**src/rtl/rd_wb_stage.sv**
```systemverilog
// Registered writeback stage: picks imm / link / ALU / formatted load data and
// waits for late memory responses. Optional watchdog: define RD_WB_TIMEOUT_EN.
module rd_wb_stage #(
  parameter int XLEN           = 32,
  parameter int REG_ADDR_W     = 5,
  parameter int PC_LINK_OFFSET = 4,
  parameter int TIMEOUT_CYCLES = 16
) (
  input  logic                       clk,
  input  logic                       rst_n,
  input  logic                       in_valid,
  output logic                       in_ready,
  input  logic [1:0]                 rd_sel,
  input  logic [XLEN-1:0]            imm,
  input  logic [XLEN-1:0]            pc,
  input  logic [XLEN-1:0]            alu_out,
  input  logic [XLEN-1:0]            rd_mem,
  input  logic                       mem_valid,
  input  logic [1:0]                 ld_size,
  input  logic                       ld_unsigned,
  input  logic [$clog2(XLEN/8)-1:0]  ld_off,
  input  logic [REG_ADDR_W-1:0]      rd_addr_in,
  input  logic                       rd_we_in,
  output logic [XLEN-1:0]            rd_d,
  output logic [REG_ADDR_W-1:0]      rd_addr,
  output logic                       rd_we,
  output logic                       out_valid,
  output logic                       mem_timeout,
  output logic                       state_dbg
);

  localparam int OFF_W = $clog2(XLEN/8);

  // Handshake: a request transfers on a rising edge where in_valid & in_ready;
  // in_ready depends only on state, never on in_valid.
  typedef enum logic {IDLE = 1'b0, WAIT_MEM = 1'b1} state_t;
  state_t state;

  logic [1:0]            cap_size;
  logic                  cap_uns;
  logic [OFF_W-1:0]      cap_off;
  logic [REG_ADDR_W-1:0] cap_addr;
  logic                  cap_we;
  logic [XLEN-1:0]       src_data;

`ifdef RD_WB_TIMEOUT_EN
  localparam int CNT_W = $clog2(TIMEOUT_CYCLES + 1);
  logic [CNT_W-1:0] wait_cnt;
`else
  logic unused_timeout;
  assign unused_timeout = (TIMEOUT_CYCLES > 0);
  assign mem_timeout    = 1'b0;
`endif

  // Lane offset is aligned down to the access size before shifting.
  function automatic logic [XLEN-1:0] fmt_load(input logic [XLEN-1:0]  raw,
                                               input logic [1:0]       size,
                                               input logic             uns,
                                               input logic [OFF_W-1:0] off);
    logic [OFF_W-1:0] lane_off;
    logic [XLEN-1:0]  sh;
    logic [XLEN-1:0]  res;
    lane_off = off;
    if (size == 2'd1)      lane_off = off & ~OFF_W'(1);
    else if (size == 2'd2) lane_off = off & ~OFF_W'(3);
    sh  = raw >> {lane_off, 3'b000};
    res = raw;
    case (size)
      2'd0: if (uns) res = XLEN'(sh[7:0]);  else res = XLEN'($signed(sh[7:0]));
      2'd1: if (uns) res = XLEN'(sh[15:0]); else res = XLEN'($signed(sh[15:0]));
      2'd2: if (uns) res = XLEN'(sh[31:0]); else res = XLEN'($signed(sh[31:0]));
      default: res = raw;
    endcase
    return res;
  endfunction

  always_comb begin
    src_data = imm;
    case (rd_sel)
      2'd0:    src_data = imm;
      2'd1:    src_data = pc + XLEN'(PC_LINK_OFFSET);
      2'd2:    src_data = alu_out;
      default: src_data = fmt_load(rd_mem, ld_size, ld_unsigned, ld_off);
    endcase
  end

  assign in_ready  = (state == IDLE);
  assign state_dbg = (state == WAIT_MEM);

  always_ff @(posedge clk or negedge rst_n) begin
    if (!rst_n) begin
      state     <= IDLE;
      rd_d      <= '0;
      rd_addr   <= '0;
      rd_we     <= 1'b0;
      out_valid <= 1'b0;
      cap_size  <= '0;
      cap_uns   <= 1'b0;
      cap_off   <= '0;
      cap_addr  <= '0;
      cap_we    <= 1'b0;
`ifdef RD_WB_TIMEOUT_EN
      wait_cnt    <= '0;
      mem_timeout <= 1'b0;
`endif
    end else begin
      out_valid <= 1'b0;
      case (state)
        IDLE: begin
          if (in_valid) begin
            if (rd_sel == 2'd3 && !mem_valid) begin
              cap_size <= ld_size;
              cap_uns  <= ld_unsigned;
              cap_off  <= ld_off;
              cap_addr <= rd_addr_in;
              cap_we   <= rd_we_in && (rd_addr_in != '0);
              state    <= WAIT_MEM;
`ifdef RD_WB_TIMEOUT_EN
              wait_cnt <= '0;
`endif
            end else begin
              rd_d      <= src_data;
              rd_addr   <= rd_addr_in;
              rd_we     <= rd_we_in && (rd_addr_in != '0);
              out_valid <= 1'b1;
            end
          end
        end
        WAIT_MEM: begin
          if (mem_valid) begin
            rd_d      <= fmt_load(rd_mem, cap_size, cap_uns, cap_off);
            rd_addr   <= cap_addr;
            rd_we     <= cap_we;
            out_valid <= 1'b1;
            state     <= IDLE;
          end
`ifdef RD_WB_TIMEOUT_EN
          // A response on the limit edge wins over the watchdog.
          else if (wait_cnt == CNT_W'(TIMEOUT_CYCLES - 1)) begin
            mem_timeout <= 1'b1;
            rd_d        <= '0;
            rd_addr     <= cap_addr;
            rd_we       <= 1'b0;
            out_valid   <= 1'b1;
            state       <= IDLE;
          end else begin
            wait_cnt <= wait_cnt + 1'b1;
          end
`endif
        end
        default: state <= IDLE;
      endcase
    end
  end

endmodule

```
**config.mk**
```make
export PLATFORM = asap7
export DESIGN_NAME = rd_wb_stage
export DESIGN_NICKNAME = d
export VERILOG_FILES = /design/src/rtl/rd_wb_stage.sv
export SDC_FILE = /design/constraint.sdc
export NUM_CORES = 1
export LEC_CHECK = 0
export ABC_CLOCK_PERIOD_IN_PS = 590
export BUFFER_PORTS_ARGS = -buffer_cell BUFx4_ASAP7_75t_R
export CORE_UTILIZATION = 30
export CORNER = BC
export DETAILED_ROUTE_END_ITERATION = 6
export HOLD_SLACK_MARGIN = 10.0
export MAX_ROUTING_LAYER = M5
export PLACE_DENSITY = 0.56
export SETUP_SLACK_MARGIN = 50.0
export SLEW_MARGIN = 25
export SYNTH_ARGS = -nofsm -noshare
export SYNTH_HDL_FRONTEND = slang
export SYNTH_SLANG_ARGS = --single-unit
```
**constraint.sdc**
```tcl
# times in ps, capacitances in fF
create_clock -name clk -period 590 [get_ports clk]
set_clock_uncertainty 15 [all_clocks]
set_input_delay 59 -clock clk [delete_from_list [all_inputs] [get_ports clk]]
set_output_delay 59 -clock clk [all_outputs]
set_load 3 [all_outputs]
```
=== Yosys cells after proc, flatten, opt, wreduce, memory -nomap -nowiden ===
Cells that the tools add are included.

* Register bits after elaboration: 51
* Word-level logic and storage cells: 68

* Add/subtract/negate cells: 1
* Equal/unequal tests: 10
* Shift operators: 2
* Muxes and demuxes: 34
* Bitwise logic cells: 1
* Reductions and logical operators: 10

{| class="wikitable"
|+ Operators with widths
! kind !! number
|-
| 32-bit case mux with 3 select lines || 3
|-
| 32-bit two-way mux || 7
|-
| 32-bit case mux with 2 select lines || 1
|-
| 32-bit by 5-bit >> shifter with 32-bit output || 2
|-
| 32-bit by 3-bit adder with 32-bit output, second input constant || 1
|-
| 5-bit two-way mux || 3
|-
| 2-bit two-way mux || 7
|-
| 5-bit case mux with 2 select lines || 1
|-
| 1-bit two-way mux || 9
|-
| 2-bit equality test, second input constant || 4
|-
| 2-bit by 1-bit equality test with 1-bit output, second input constant || 3
|-
| 2-bit logical NOT || 3
|-
| 2-bit inequality test, second input constant || 3
|-
| 1-bit case mux with 2 select lines || 3
|-
| 3-bit AND reduction || 2
|-
| 5-bit nonzero test || 1
|-
| 3-bit OR reduction || 1
|-
| 1-bit logical AND || 2
|-
| 1-bit logical NOT || 1
|-
| 1-bit inverter || 1
|}

=== Longest topological paths before layout ===
Gate-level depths: netlist of the first run.

* Depth in word-level cells: 11
* Depth in mapped cells: 9
* Mapped depth without buffers: 7

=== Least setup slack after synthesis of the first run ===
OpenSTA, ideal clock, no wires.

* Path kind: in2reg
* From: input rd_sel[1]
* To: register rd_d[0]
* Setup time: 14.8 ps
* Data arrival time: 221.9 ps
* Slack: 338.3 ps
* Stages: 9
* Buffers on the path: 3
* Path through: BUFx2 AND2x2 OA21x2 AO21x1 BUFx2 INVx1 BUFx2 AND3x1 AO222x2

* Word-level cells in the longest chain between the ends: 5
* Elaborated cells between the ends (all ways): 11
* Those cells by class: 4 x eq/ne; 4 x mux; 3 x reduce/logical

{| class="wikitable"
|+ Ends and longest elaborated chain
! element !! line !! RTL
|-
| from (decl) || 13 || <nowiki>input logic [1:0] rd_sel,</nowiki>
|-
| 2-bit equality test (tied with other cells) || 79 || <nowiki>case (rd_sel)</nowiki>
|-
| 32-bit case mux with 3 select lines || 79 ||
|-
| 32-bit two-way mux || 111 || <nowiki>if (rd_sel == 2'd3 && !mem_valid) begin</nowiki>
|-
| 32-bit two-way mux || 110 || <nowiki>if (in_valid) begin</nowiki>
|-
| 32-bit case mux with 2 select lines || 108 || <nowiki>case (state)</nowiki>
|-
| to (signal assigned) || 122 || <nowiki>rd_d <= src_data;</nowiki>
|-
| to (signal assigned) || 131 || <nowiki>rd_d <= fmt_load(rd_mem, cap_size, cap_uns, cap_off);</nowiki>
|-
| to (decl) || 24 || <nowiki>output logic [XLEN-1:0] rd_d,</nowiki>
|}

Parallel ways exist; a longest one is shown, timed or not. The select of a mux whose other input is x is not followed.
A chain may end at the register's enable or synchronous reset.

=== Worst setup path in the final report of the first run ===
* From: register state (netlist: state_dbg)
* To: register rd_d[31]

* Word-level cells in the longest chain between the ends: 3
* Elaborated cells between the ends (all ways): 6
* Those cells by class: 3 x eq/ne; 1 x mux; 1 x bitwise; 1 x reduce/logical

{| class="wikitable"
|+ Ends and longest elaborated chain
! element !! line !! RTL
|-
| from (decl) || 37 || <nowiki>state_t state;</nowiki>
|-
| from (signal assigned) || 92 || <nowiki>state <= IDLE;</nowiki>
|-
| from (signal assigned) || 117 || <nowiki>state <= WAIT_MEM;</nowiki>
|-
| from (signal assigned) || 135 || <nowiki>state <= IDLE;</nowiki>
|-
| 1-bit inverter (no source line) || n/a ||
|-
| 2-bit inequality test (no source line) || n/a ||
|-
| 3-bit AND reduction (no source line) || n/a ||
|}

Parallel ways exist; a longest one is shown, timed or not.

==> flow_summary_export.csv, run 1 <==
group,metric,value,unit
route,ant_nets,0,
timing,period_minus_slack,467,ps
setup_path,endpoint,"rd_d[31]",
placement,gp_congestion,0.641,
setup_path,rr_endpoint,"rd_d[31]",
timing,max_freq,2140,MHz
cells_and_area,nets,1005,
clocking,clockRootBuffer,"BUFx4",
timing,slew_headroom,38.1,%
die,io-pin-count,187,
setup_path,start_kind,"flip-flop",
die,core_area,265,µm²
die,die_area,339,µm²
route,via_count,7483,
route,drt_iter0_drc,251,
timing,fin_tns_setup,0,ps
global_route,grt_pass1_vias,6723,
timing,finalSetupViolations,0,
synthesis,yosysSeqAreaShare,23.9,%
global_route,use_m4,3.57,%
synthesis,yosysWarnings,1,
placement,dpl_cell_area,101,µm²
synthesis,syn_avg_cell_area,0.121,µm²
die,die_y,18.4,µm
cells_and_area,antenna_cells,0,
clocking,max-clock-path-buffers,2,
global_route,busiest_layer,"M2",
route,dr.pass1.iters,4,
route,drt_wl_total,2780,µm
timing,rsz0062_at_grt,"false",
synthesis,synth-main-ff-cell,"DFFASRHQNx1",
setup_path,ff2ff_path_depth,6,
pwr,p_leak,57.6,nW
cells_and_area,final_common_cell,"BUFx4",
timing,finalCritPeriodShare,79.1,%
synthesis,synth-seq-cells,51,
clocking,clock-sinks,51,
synthesis,syn-cell-area,80.8,µm²
setup_path,endpoint_kind,"flip-flop",
clocking,cts_made_buffers,5,
route,wl_m3,1250,µm
clocking,holdBufCountCts,0,
pwr,p_per_area,5370,nW/µm²
global_route,grt_max_degree,52,
die,placementRows,60,
placement,placed_cells_incl_taps,973,
global_route,overflow,0,
timing,worstMarginPinSlew,198,ps
die,die_w,18.4,µm
clocking,cts-htree-levels,2,
route,drcViolationCount,0,
cells_and_area,stdcell_count,981,
synthesis,synth_cell_types,44,
setup_path,crit_start,"state_dbg",
placement,portBuffers,185,
route,route.m4.wl,324,µm
setup_path,critical_path_class,"flip-flop to flip-flop",
synthesis,synthCells,669,
placement,dpl.hpwl,2210,µm
global_route,grt_pass1_wl,4040,µm
cells_and_area,drive_above_1_share,41.7,%
run_status,status,"finished clean",
cells_and_area,finalInstanceArea,102,µm²
setup_path,path_max_fanout,31,
global_route,grtUsagem3,17.8,%
setup_path,arrival,484,ps
route,wl_m2,1120,µm
clocking,clk_latency,45,ps
cells_and_area,syn_to_final_growth,26.5,%
setup_path,required,607,ps
global_route,m2_usage,23.5,%
route,drt-vias-per-instance,7.63,
setup_path,r2r_start,"state_dbg",
job,max_cap_viol_count,0,
worst_hold_path,hold_path.class,"input port to asynchronous set/reset pin",
die,start_util,30.5,%
global_route,track_usage,12.4,%
setup_path,ff2ff_setup_slack,123,ps
synthesis,async_reset_ff_share,100,%
route,wire_per_inst,2.83,µm
timing,hold_viol,0,
cells_and_area,fin_util,38.6,%
timing,drv_slew,0,
clocking,cts_setup_buffers,0,
pwr,vdd_ir_drop_max,1.59,mV
clocking,cts_resized,0,
clocking,cts_tree,"done",
clocking,clk_pin_slew_worst_paths,23,ps
cells_and_area,layout_common_cells,"BUFx4, AO21x1, INVx1",
==> layer usage <==
metal / vias up / share of wire (%)
M5: 0 / 3.0
M1: 2767 / -
M6: 0 / 0
M2: 4101 / 40
M7: - / 0
M3: 529 / 45
M4: 86 / 12
==> critical path: stages, from the launching register on <==
cell and delay, ps:
DFFASRHQNx1 90, INVx1 78, OA21x2 33, AO21x1 57, INVx1 85, OA211x2 62
AOI221x1 11
==> Yosys cell counts (13+ instances only) <==
master,n,area share [%]
AOI211x1,15,3.2
OA211x2,67,9.7
AO22x1,14,2.3
OA21x2,13,1.6
BUFx2,44,4.0
NOR2x1,15,1.6
AND2x2,36,3.9
AO21x1,83,9.0
AO221x1,28,5.1
DFFASRHQNx1,51,24
INVx1,75,4.1
AND3x1,47,5.1
AOI21x1,15,2.2
NAND2x1,41,4.4
XNOR2x2,16,3.2
OR3x1,22,2.4
==> cell type report <==
cell class | count | area, µm²
repair buffers | 187 | 19.1
multi-input cells | 485 | 53.8
inverters | 78 | 3.46
clock buffers | 6 | 0.583
flip-flops and latches | 51 | 19.3
fillers | 1426 | 163
clock inverters | 2 | 0.190
tie cells | 52 | 2.27
well taps | 120 | 3.50
==> sequential cells by signal (all words and copies together) (netlist names) <==
name	cells
rd_addr	5
cap_uns	1
cap_addr	5
out_valid	1
state_dbg	1
cap_off	2
rd_d	32
cap_size	2
cap_we	1
rd_we	1
==> metrics by stage <==
step | hold slack, ps | total power, mW | setup slack (ps)
detailed placement | 24.6 | 0.480 | 132
global placement | 24.5 | 0.480 | 140
CTS | 14.4 | 0.550 | 130
floorplan | 23.0 | 0.379 | 338
global route | 10.3 | 0.567 | 109
finish | 11.1 | 0.549 | 123
==> where the power goes <==
group	switching [mW]	internal, mW	leakage, nW
combinational	0.146	0.158	50.9
sequential	0.0248	0.148	6.09
clock	0.0467	0.0253	0.571
==> cells by family after synthesis <==
group	after synthesis	share of synthesized area, %
buf+inv	131	9.33
flops	51	23.9
other cells	2	0.108
compound gates	264	38.6
simple gates	191	22.0
xor+xnor	30	6.05
==> worst min-delay path by stage <==
stage               startpoint  cells past startpoint  slack (ps)         end
floorplan                rd_we                      1          23       rd_we
global placement    rd_addr[0]                      1          25  rd_addr[0]
detailed placement  rd_addr[0]                      1          25  rd_addr[0]
CTS                      rst_n                      1          14  rd_addr[3]
global route             rst_n                      1          10  rd_addr[1]
finish                   rst_n                      1          11  rd_addr[3]
Note: power is estimated with default switching activity, not from simulation.
==> inputs of run 2 (changes only) <==
ABC_CLOCK_PERIOD_IN_PS = 470   (was 590)
clock period = 470 ps   (was 590 ps; I/O delays follow)
==> run 2 against run 1 <==
  * Final cell count rose by 1.1%
  * Die area unchanged
  * Register-to-register slack better by 35 ps
  * Worst hold slack got worse by 0.63 ps
  * Non-clock buffer count is 11 higher
  * Clock power is 49% higher
  * Via count up 1.7%
  * Utilization up 0.47 points
  * Critical path depth increased by 2
  * Cell area up 1.2%
  * Global-route usage barely moved
  * Fmax up 50%
==> flow_summary_export.csv, run 2 (same netlist as run 1, synthesis figures left out) <==
group,metric,value,unit
run_status,status,"finished clean",
cells_and_area,nFillCells,1435,
setup_path,ff2ff_setup_slack,158,ps
die,io-pin-count,187,
pwr,seqPwrFrac,29.9,%
clocking,cts_made_buffers,5,
cells_and_area,layout_common_cells,"BUFx4, AO21x1, INVx1",
pwr,vdd_ir_drop_max,1.86,mV
pwr,p_sw_share,39.2,%
setup_path,cp_common_cell,"AOI21x1",
worst_hold_path,hold_start,"pc[30]",
setup_path,crit_slowest_cell,"DFFASRHQNx1",
setup_path,cpPeakStageDelay,48,ps
pwr,power.net_switching,277,µW
cells_and_area,antenna_cells,0,
global_route,track_usage,12.4,%
timing,drv_slew,0,
cells_and_area,syn_to_final_growth,28.1,%
global_route,grtUsagem3,17.7,%
die,die_y,18.4,µm
pwr,p_leak,58.4,nW
timing,max_freq,3200,MHz
cells_and_area,drive_above_1_share,42.4,%
global_route,m2_usage,23.0,%
timing,hold_viol,0,
clocking,cts_resized,0,
placement,portBuffers,185,
route,wire_per_inst,2.81,µm
route,dr.pass1.iters,4,
global_route,busiest_layer,"M2",
global_route,use_m4,4.02,%
timing,worstMarginPinSlew,180,ps
timing,period_minus_slack,312,ps
die,placementRows,60,
timing,slew_headroom,43.8,%
timing,rsz0062_at_grt,"false",
worst_hold_path,hold_path.class,"input port to flip-flop",
pwr,p_comb_share,55.0,%
global_route,grt_pass1_vias,6939,
clocking,clock-sinks,51,
pwr,clock_power_share,15.1,%
timing,finalCritPeriodShare,66.4,%
setup_path,ff2ff_path_depth,8,
job,max_cap_viol_count,0,
route,drt_wl_total,2790,µm
die,die_w,18.4,µm
setup_path,arrival,330,ps
global_route,grt_pass1_wl,4060,µm
die,core_area,265,µm²
route,drt-vias-per-instance,7.67,
placement,gp_congestion,0.636,
placement,placed_cells_incl_taps,976,
placement,dpl.hpwl,2220,µm
worst_hold_path,holdPathEnd,"rd_d[30]",
clocking,clockRootBuffer,"BUFx4",
timing,fin_tns_setup,0,ps
cells_and_area,regMostFlops,"rd_d",
clocking,cts_setup_buffers,0,
setup_path,r2r_start,"cap_size[1]",
setup_path,endpoint_kind,"flip-flop",
cells_and_area,nets,1016,
cells_and_area,final_common_cell,"BUFx4",
clocking,clk_latency,45,ps
setup_path,rr_endpoint,"rd_d[31]",
route,ant_nets,0,
global_route,overflow,0,
setup_path,critical_path_class,"flip-flop to flip-flop",
setup_path,start_kind,"flip-flop",
route,drcViolationCount,0,
worst_hold_path,min_path_cells,4,
global_route,grt_max_degree,52,
route,drt_iter0_drc,183,
clocking,cts-htree-levels,2,
route,via_count,7611,
setup_path,path_max_fanout,26,
timing,finalSetupViolations,0,
clocking,cts_tree,"done",
cells_and_area,stdcell_count,992,
die,die_area,339,µm²
die,start_util,30.5,%
clocking,max-clock-path-buffers,2,
placement,pre_cts_slack,141,ps
timing,setup_slack,158,ps
pwr,internal_power,429,µW
cells_and_area,largest_reg_flops,32,
setup_path,required,488,ps
cells_and_area,reg.largest.list,"rd_d (32), cap_addr (5), rd_addr (5)",
setup_path,path_cells,"BUFx3, OR2x6, AOI21x1, AO211x2, AO31x2, AOI21x1, OA211x2, AOI221x1",
clocking,clk_pin_slew_worst_paths,28,ps
timing,whs,10.4,ps
pwr,p_per_area,6830,nW/µm²
## run 2: critical path: cells and delay by family (launching register included)
family                 cells  cell delay (ps)
and+or+nand+nor            1               30
AOI/OAI and AO/OA          6              169
buffers and inverters      1               30
DFF                        1               48
## run 2: how the worst max path moves through the flow
stage / startpoint / end / slack (ps)
CTS: cap_size[1] / rd_d[31] / 159
finish: cap_size[1] / rd_d[31] / 158
global route: cap_size[1] / rd_d[30] / 150
detailed placement: rd_sel[1] / rd_d[9] / 141
global placement: rd_sel[1] / rd_d[14] / 143
floorplan: state_dbg / rd_addr[0] / 224
## run 2: final cells by class
class | count | area [µm²] | area share [%]
Clock buffer | 6 | 0.744 | 0.719
Clock inverter | 2 | 0.423 | 0.409
Multi-Input combinational cell | 485 | 53.8 | 52.0
Inverter | 78 | 3.46 | 3.34
Timing Repair Buffer | 198 | 19.9 | 19.2
Tie cell | 52 | 2.27 | 2.20
Sequential cell | 51 | 19.3 | 18.7
Tap cell | 120 | 3.50 | 3.38
## run 2: power by group through the flow
| stage | Clock, mW | Combinational [mW] | Sequential [mW] |
|---|---|---|---|
| 2_1_floorplan | 0 | 0.266 | 0.210 |
| 3_3_place_gp | 0 | 0.386 | 0.216 |
| 3_5_place_dp | 0 | 0.387 | 0.216 |
| 4_1_cts | 0.108 | 0.388 | 0.212 |
| 5_1_grt | 0.112 | 0.404 | 0.214 |
| 6_report | 0.107 | 0.389 | 0.211 |
## run 2: stage by stage
| stage | utilization, % | cell area [µm²] | total power, mW |
|---|---|---|---|
| CTS | 39.0 | 103 | 0.708 |
| global route | 39.0 | 103 | 0.729 |
| floorplan | - | 82.9 | 0.476 |
| finish | 39.0 | 103 | 0.707 |
| detailed placement | 38.4 | 102 | 0.603 |
| global placement | 38.4 | 102 | 0.602 |
## run 2: per-layer routing
layer	up-vias	routed length (µm)
M1	2788	-
M2	4142	1100
M3	585	1260
M4	96	341
M5	0	90
M6	0	0
M7	-	0
## run 2: repair_timing
action,CTS,global route
hold buffers,7,1
hold endpoints to repair,57,3
endpoints found under the setup margin,0,0
==> inputs of run 3 (changes only) <==
ABC_AREA = 1   (was not set)
ABC_CLOCK_PERIOD_IN_PS = 266   (was 470)
PLACE_DENSITY = 0.57   (was 0.56)
clock period = 266 ps   (was 470 ps; I/O delays follow)
==> run 3 against run 2 <==
  * Combinational power increased to 2.7 times the previous value
  * Synthesized cell count increased by 28%
  * Critical path type unchanged
  * Power increased by 130%
  * Fmax increased by 30%
  * Cell area increased by 30%
  * Highest routed layer unchanged
==> flow_summary_export.csv, run 3 <==
group,metric,value,unit
cells_and_area,regMostFlops,"rd_d",
global_route,use_m4,3.07,%
setup_path,ff2ff_path_depth,12,
synthesis,synth-main-ff-cell,"DFFASRHQNx1",
synthesis,synth_cell_types,40,
synthesis,synthCells,857,
placement,gp_congestion,0.668,
clocking,clk_latency,46,ps
setup_path,start_kind,"flip-flop",
cells_and_area,layout_common_cells,"BUFx4, NAND2x1, BUFx2",
worst_hold_path,min_path_cells,5,
setup_path,r2r_start,"cap_size[1]",
synthesis,synth-seq-cells,51,
clocking,max-clock-path-buffers,2,
timing,setup_slack,26.0,ps
placement,dpl.hpwl,2600,µm
timing,max_freq,4170,MHz
synthesis,syn-cell-area,97.1,µm²
cells_and_area,drive_above_1_share,37.1,%
setup_path,ff2ff_setup_slack,26,ps
timing,finalSetupViolations,0,
setup_path,path_cells,"BUFx6f, INVx5, NAND2x2, NAND2x2, BUFx4f, AND2x4, NAND2x1, AOI21x1, BUFx3, AO21x1, OAI21x1, OAI21x1",
cells_and_area,antenna_cells,0,
timing,rsz0062_at_grt,"true",
cells_and_area,reg.largest.list,"rd_d (32), cap_addr (5), rd_addr (5)",
worst_hold_path,hold_path.class,"input port to flip-flop",
synthesis,async_reset_ff_share,100,%
global_route,m2_usage,22.8,%
die,die_w,20.0,µm
die,die_y,20.0,µm
setup_path,arrival,261,ps
setup_path,crit_slowest_cell,"DFFASRHQNx1",
timing,drv_slew,0,
synthesis,syn_avg_cell_area,0.113,µm²
route,drt_iter0_drc,211,
route,ant_nets,0,
timing,worstMarginPinSlew,222,ps
job,max_cap_viol_count,0,
clocking,clock-sinks,51,
placement,portBuffers,185,
synthesis,synth_commonest_cells,"NAND2x1, INVx1, AO21x1",
worst_hold_path,hold_start,"imm[9]",
setup_path,endpoint_kind,"flip-flop",
route,drt-vias-per-instance,6.87,
pwr,vdd_ir_drop_max,4.22,mV
setup_path,critical_path_class,"flip-flop to flip-flop",
global_route,grt_pass1_wl,4890,µm
pwr,p_leak,75.7,nW
clocking,clk_pin_slew_worst_paths,25,ps
die,io-pin-count,187,
route,wire_per_inst,2.40,µm
timing,fin_tns_setup,0,ps
synthesis,synth_top_area_share,19.9,%
global_route,grtUsagem3,19.7,%
global_route,track_usage,12.7,%
timing,finalCritPeriodShare,90.2,%
setup_path,crit_family,"buffers and inverters",
setup_path,rr_endpoint,"rd_d[20]",
global_route,overflow,0,
cells_and_area,nets,1367,
timing,slew_headroom,30.6,%
synthesis,synth_most_common_cell,"NAND2x1",
route,drt_wl_total,3250,µm
synthesis,yosys-top-cells-area,"DFFASRHQNx1, NAND2x1, OAI21x1",
cells_and_area,final_common_cell,"BUFx4",
synthesis,synth.largest_area_cell,"DFFASRHQNx1",
route,via_count,9306,
placement,pre_cts_slack,5.26,ps
setup_path,path_max_fanout,6,
synthesis,yosysSeqAreaShare,19.9,%
timing,period_minus_slack,240,ps
die,start_util,30.4,%
global_route,grt_pass1_vias,8532,
route,dr.pass1.iters,4,
synthesis,yosysWarnings,1,
clocking,cts-htree-levels,2,
global_route,busiest_layer,"M2",
setup_path,cpPeakStageDelay,45,ps
cells_and_area,fin_util,42.1,%
worst_hold_path,holdPathEnd,"rd_d[9]",
clocking,cts_made_buffers,5,
global_route,grt_max_degree,52,
clocking,clockRootBuffer,"BUFx4",
setup_path,cp.buffers_inverters,4,
route,drcViolationCount,0,
timing,hold_viol,0,
die,die_area,400,µm²
die,core_area,319,µm²
cells_and_area,syn_to_final_growth,38.5,%
pwr,p_per_area,11800,nW/µm²
setup_path,required,287,ps
clocking,cts_tree,"done",
die,placementRows,66,
cells_and_area,largest_reg_flops,32,
run_status,status,"finished clean",
-- run 3: layout make-up --
type                    instances  area (µm²)
fillers                      1712         185
clock inverters                 2       0.175
repair buffers                362        33.5
flip-flops and latches         51        19.3
multi-input cells             647        69.9
inverters                     103        4.65
tie cells                      52        2.27
clock buffers                   6       0.744
well taps                     132        3.85
-- run 3: stage by stage --
step | cells | total power [mW] | area, µm² | hold WS (ps)
after CTS | 1349 | 1.57 | 134 | 10.0
after global placement | 1212 | 1.30 | 122 | 24.1
after detailed placement | 1212 | 1.30 | 122 | 24.3
after global routing | 1355 | 1.65 | 134 | 10.3
final | 1355 | 1.59 | 134 | 10.7
after floorplan | 907 | 1.01 | 99.7 | -5.30
-- run 3: power by group --
part / switching, mW / internal (mW)
Sequential: 0.0297 / 0.320
Clock: 0.110 / 0.0763
Combinational: 0.572 / 0.484
-- run 3: worst max-delay path by stage --
stage | end | slack (ps) | depth (start not counted) | from
3_5_place_dp | rd_d[13] | 5 | 11 | cap_size[1]
4_1_cts | rd_d[24] | 28 | 11 | cap_size[1]
5_1_grt | rd_d[20] | 18 | 11 | cap_size[1]
2_1_floorplan | rd_d[25] | 6 | 13 | cap_size[1]
3_3_place_gp | rd_d[13] | 9 | 11 | cap_size[1]
6_report | rd_d[20] | 26 | 12 | cap_size[1]
-- run 3: cells by family (layout without fill, tap and decap cells) --
kind of cell | Yosys count | in the layout | synth area share (%)
AOI/OAI and AO/OA | 308 | 308 | 35.8
xor gates and xnor gates | 20 | 20 | 3.32
DFF | 51 | 51 | 19.9
buffers and inverters | 157 | 473 | 9.15
other | 2 | 52 | 0.0901
and+or+nand+nor | 319 | 319 | 31.7
-- run 3: repair_timing --
action	CTS	global route
cloned	1	1
endpoints found under the hold margin	99	1
setup buffers	12	4
setup endpoints to repair	33	33
hold buffers	116	1
resized for setup	21	5
pin swaps	21	13
-- run 3: worst reg2reg max path: stages (launching register included) --
cell,delay (ps)
DFFASRHQNx1,45
BUFx6f,18
INVx5,7
NAND2x2,10
NAND2x2,14
BUFx4f,19
AND2x4,17
NAND2x1,9
AOI21x1,20
BUFx3,22
AO21x1,14
OAI21x1,8
OAI21x1,12
-- run 3: routing by layer --
| metal | routed length [µm] | up-vias |
|---|---|---|
| M3 | 1570 | 596 |
| M2 | 1240 | 5036 |
| M5 | 90 | 0 |
| M6 | 0 | 0 |
| M7 | 0 | - |
| M4 | 336 | 93 |
| M1 | - | 3581 |
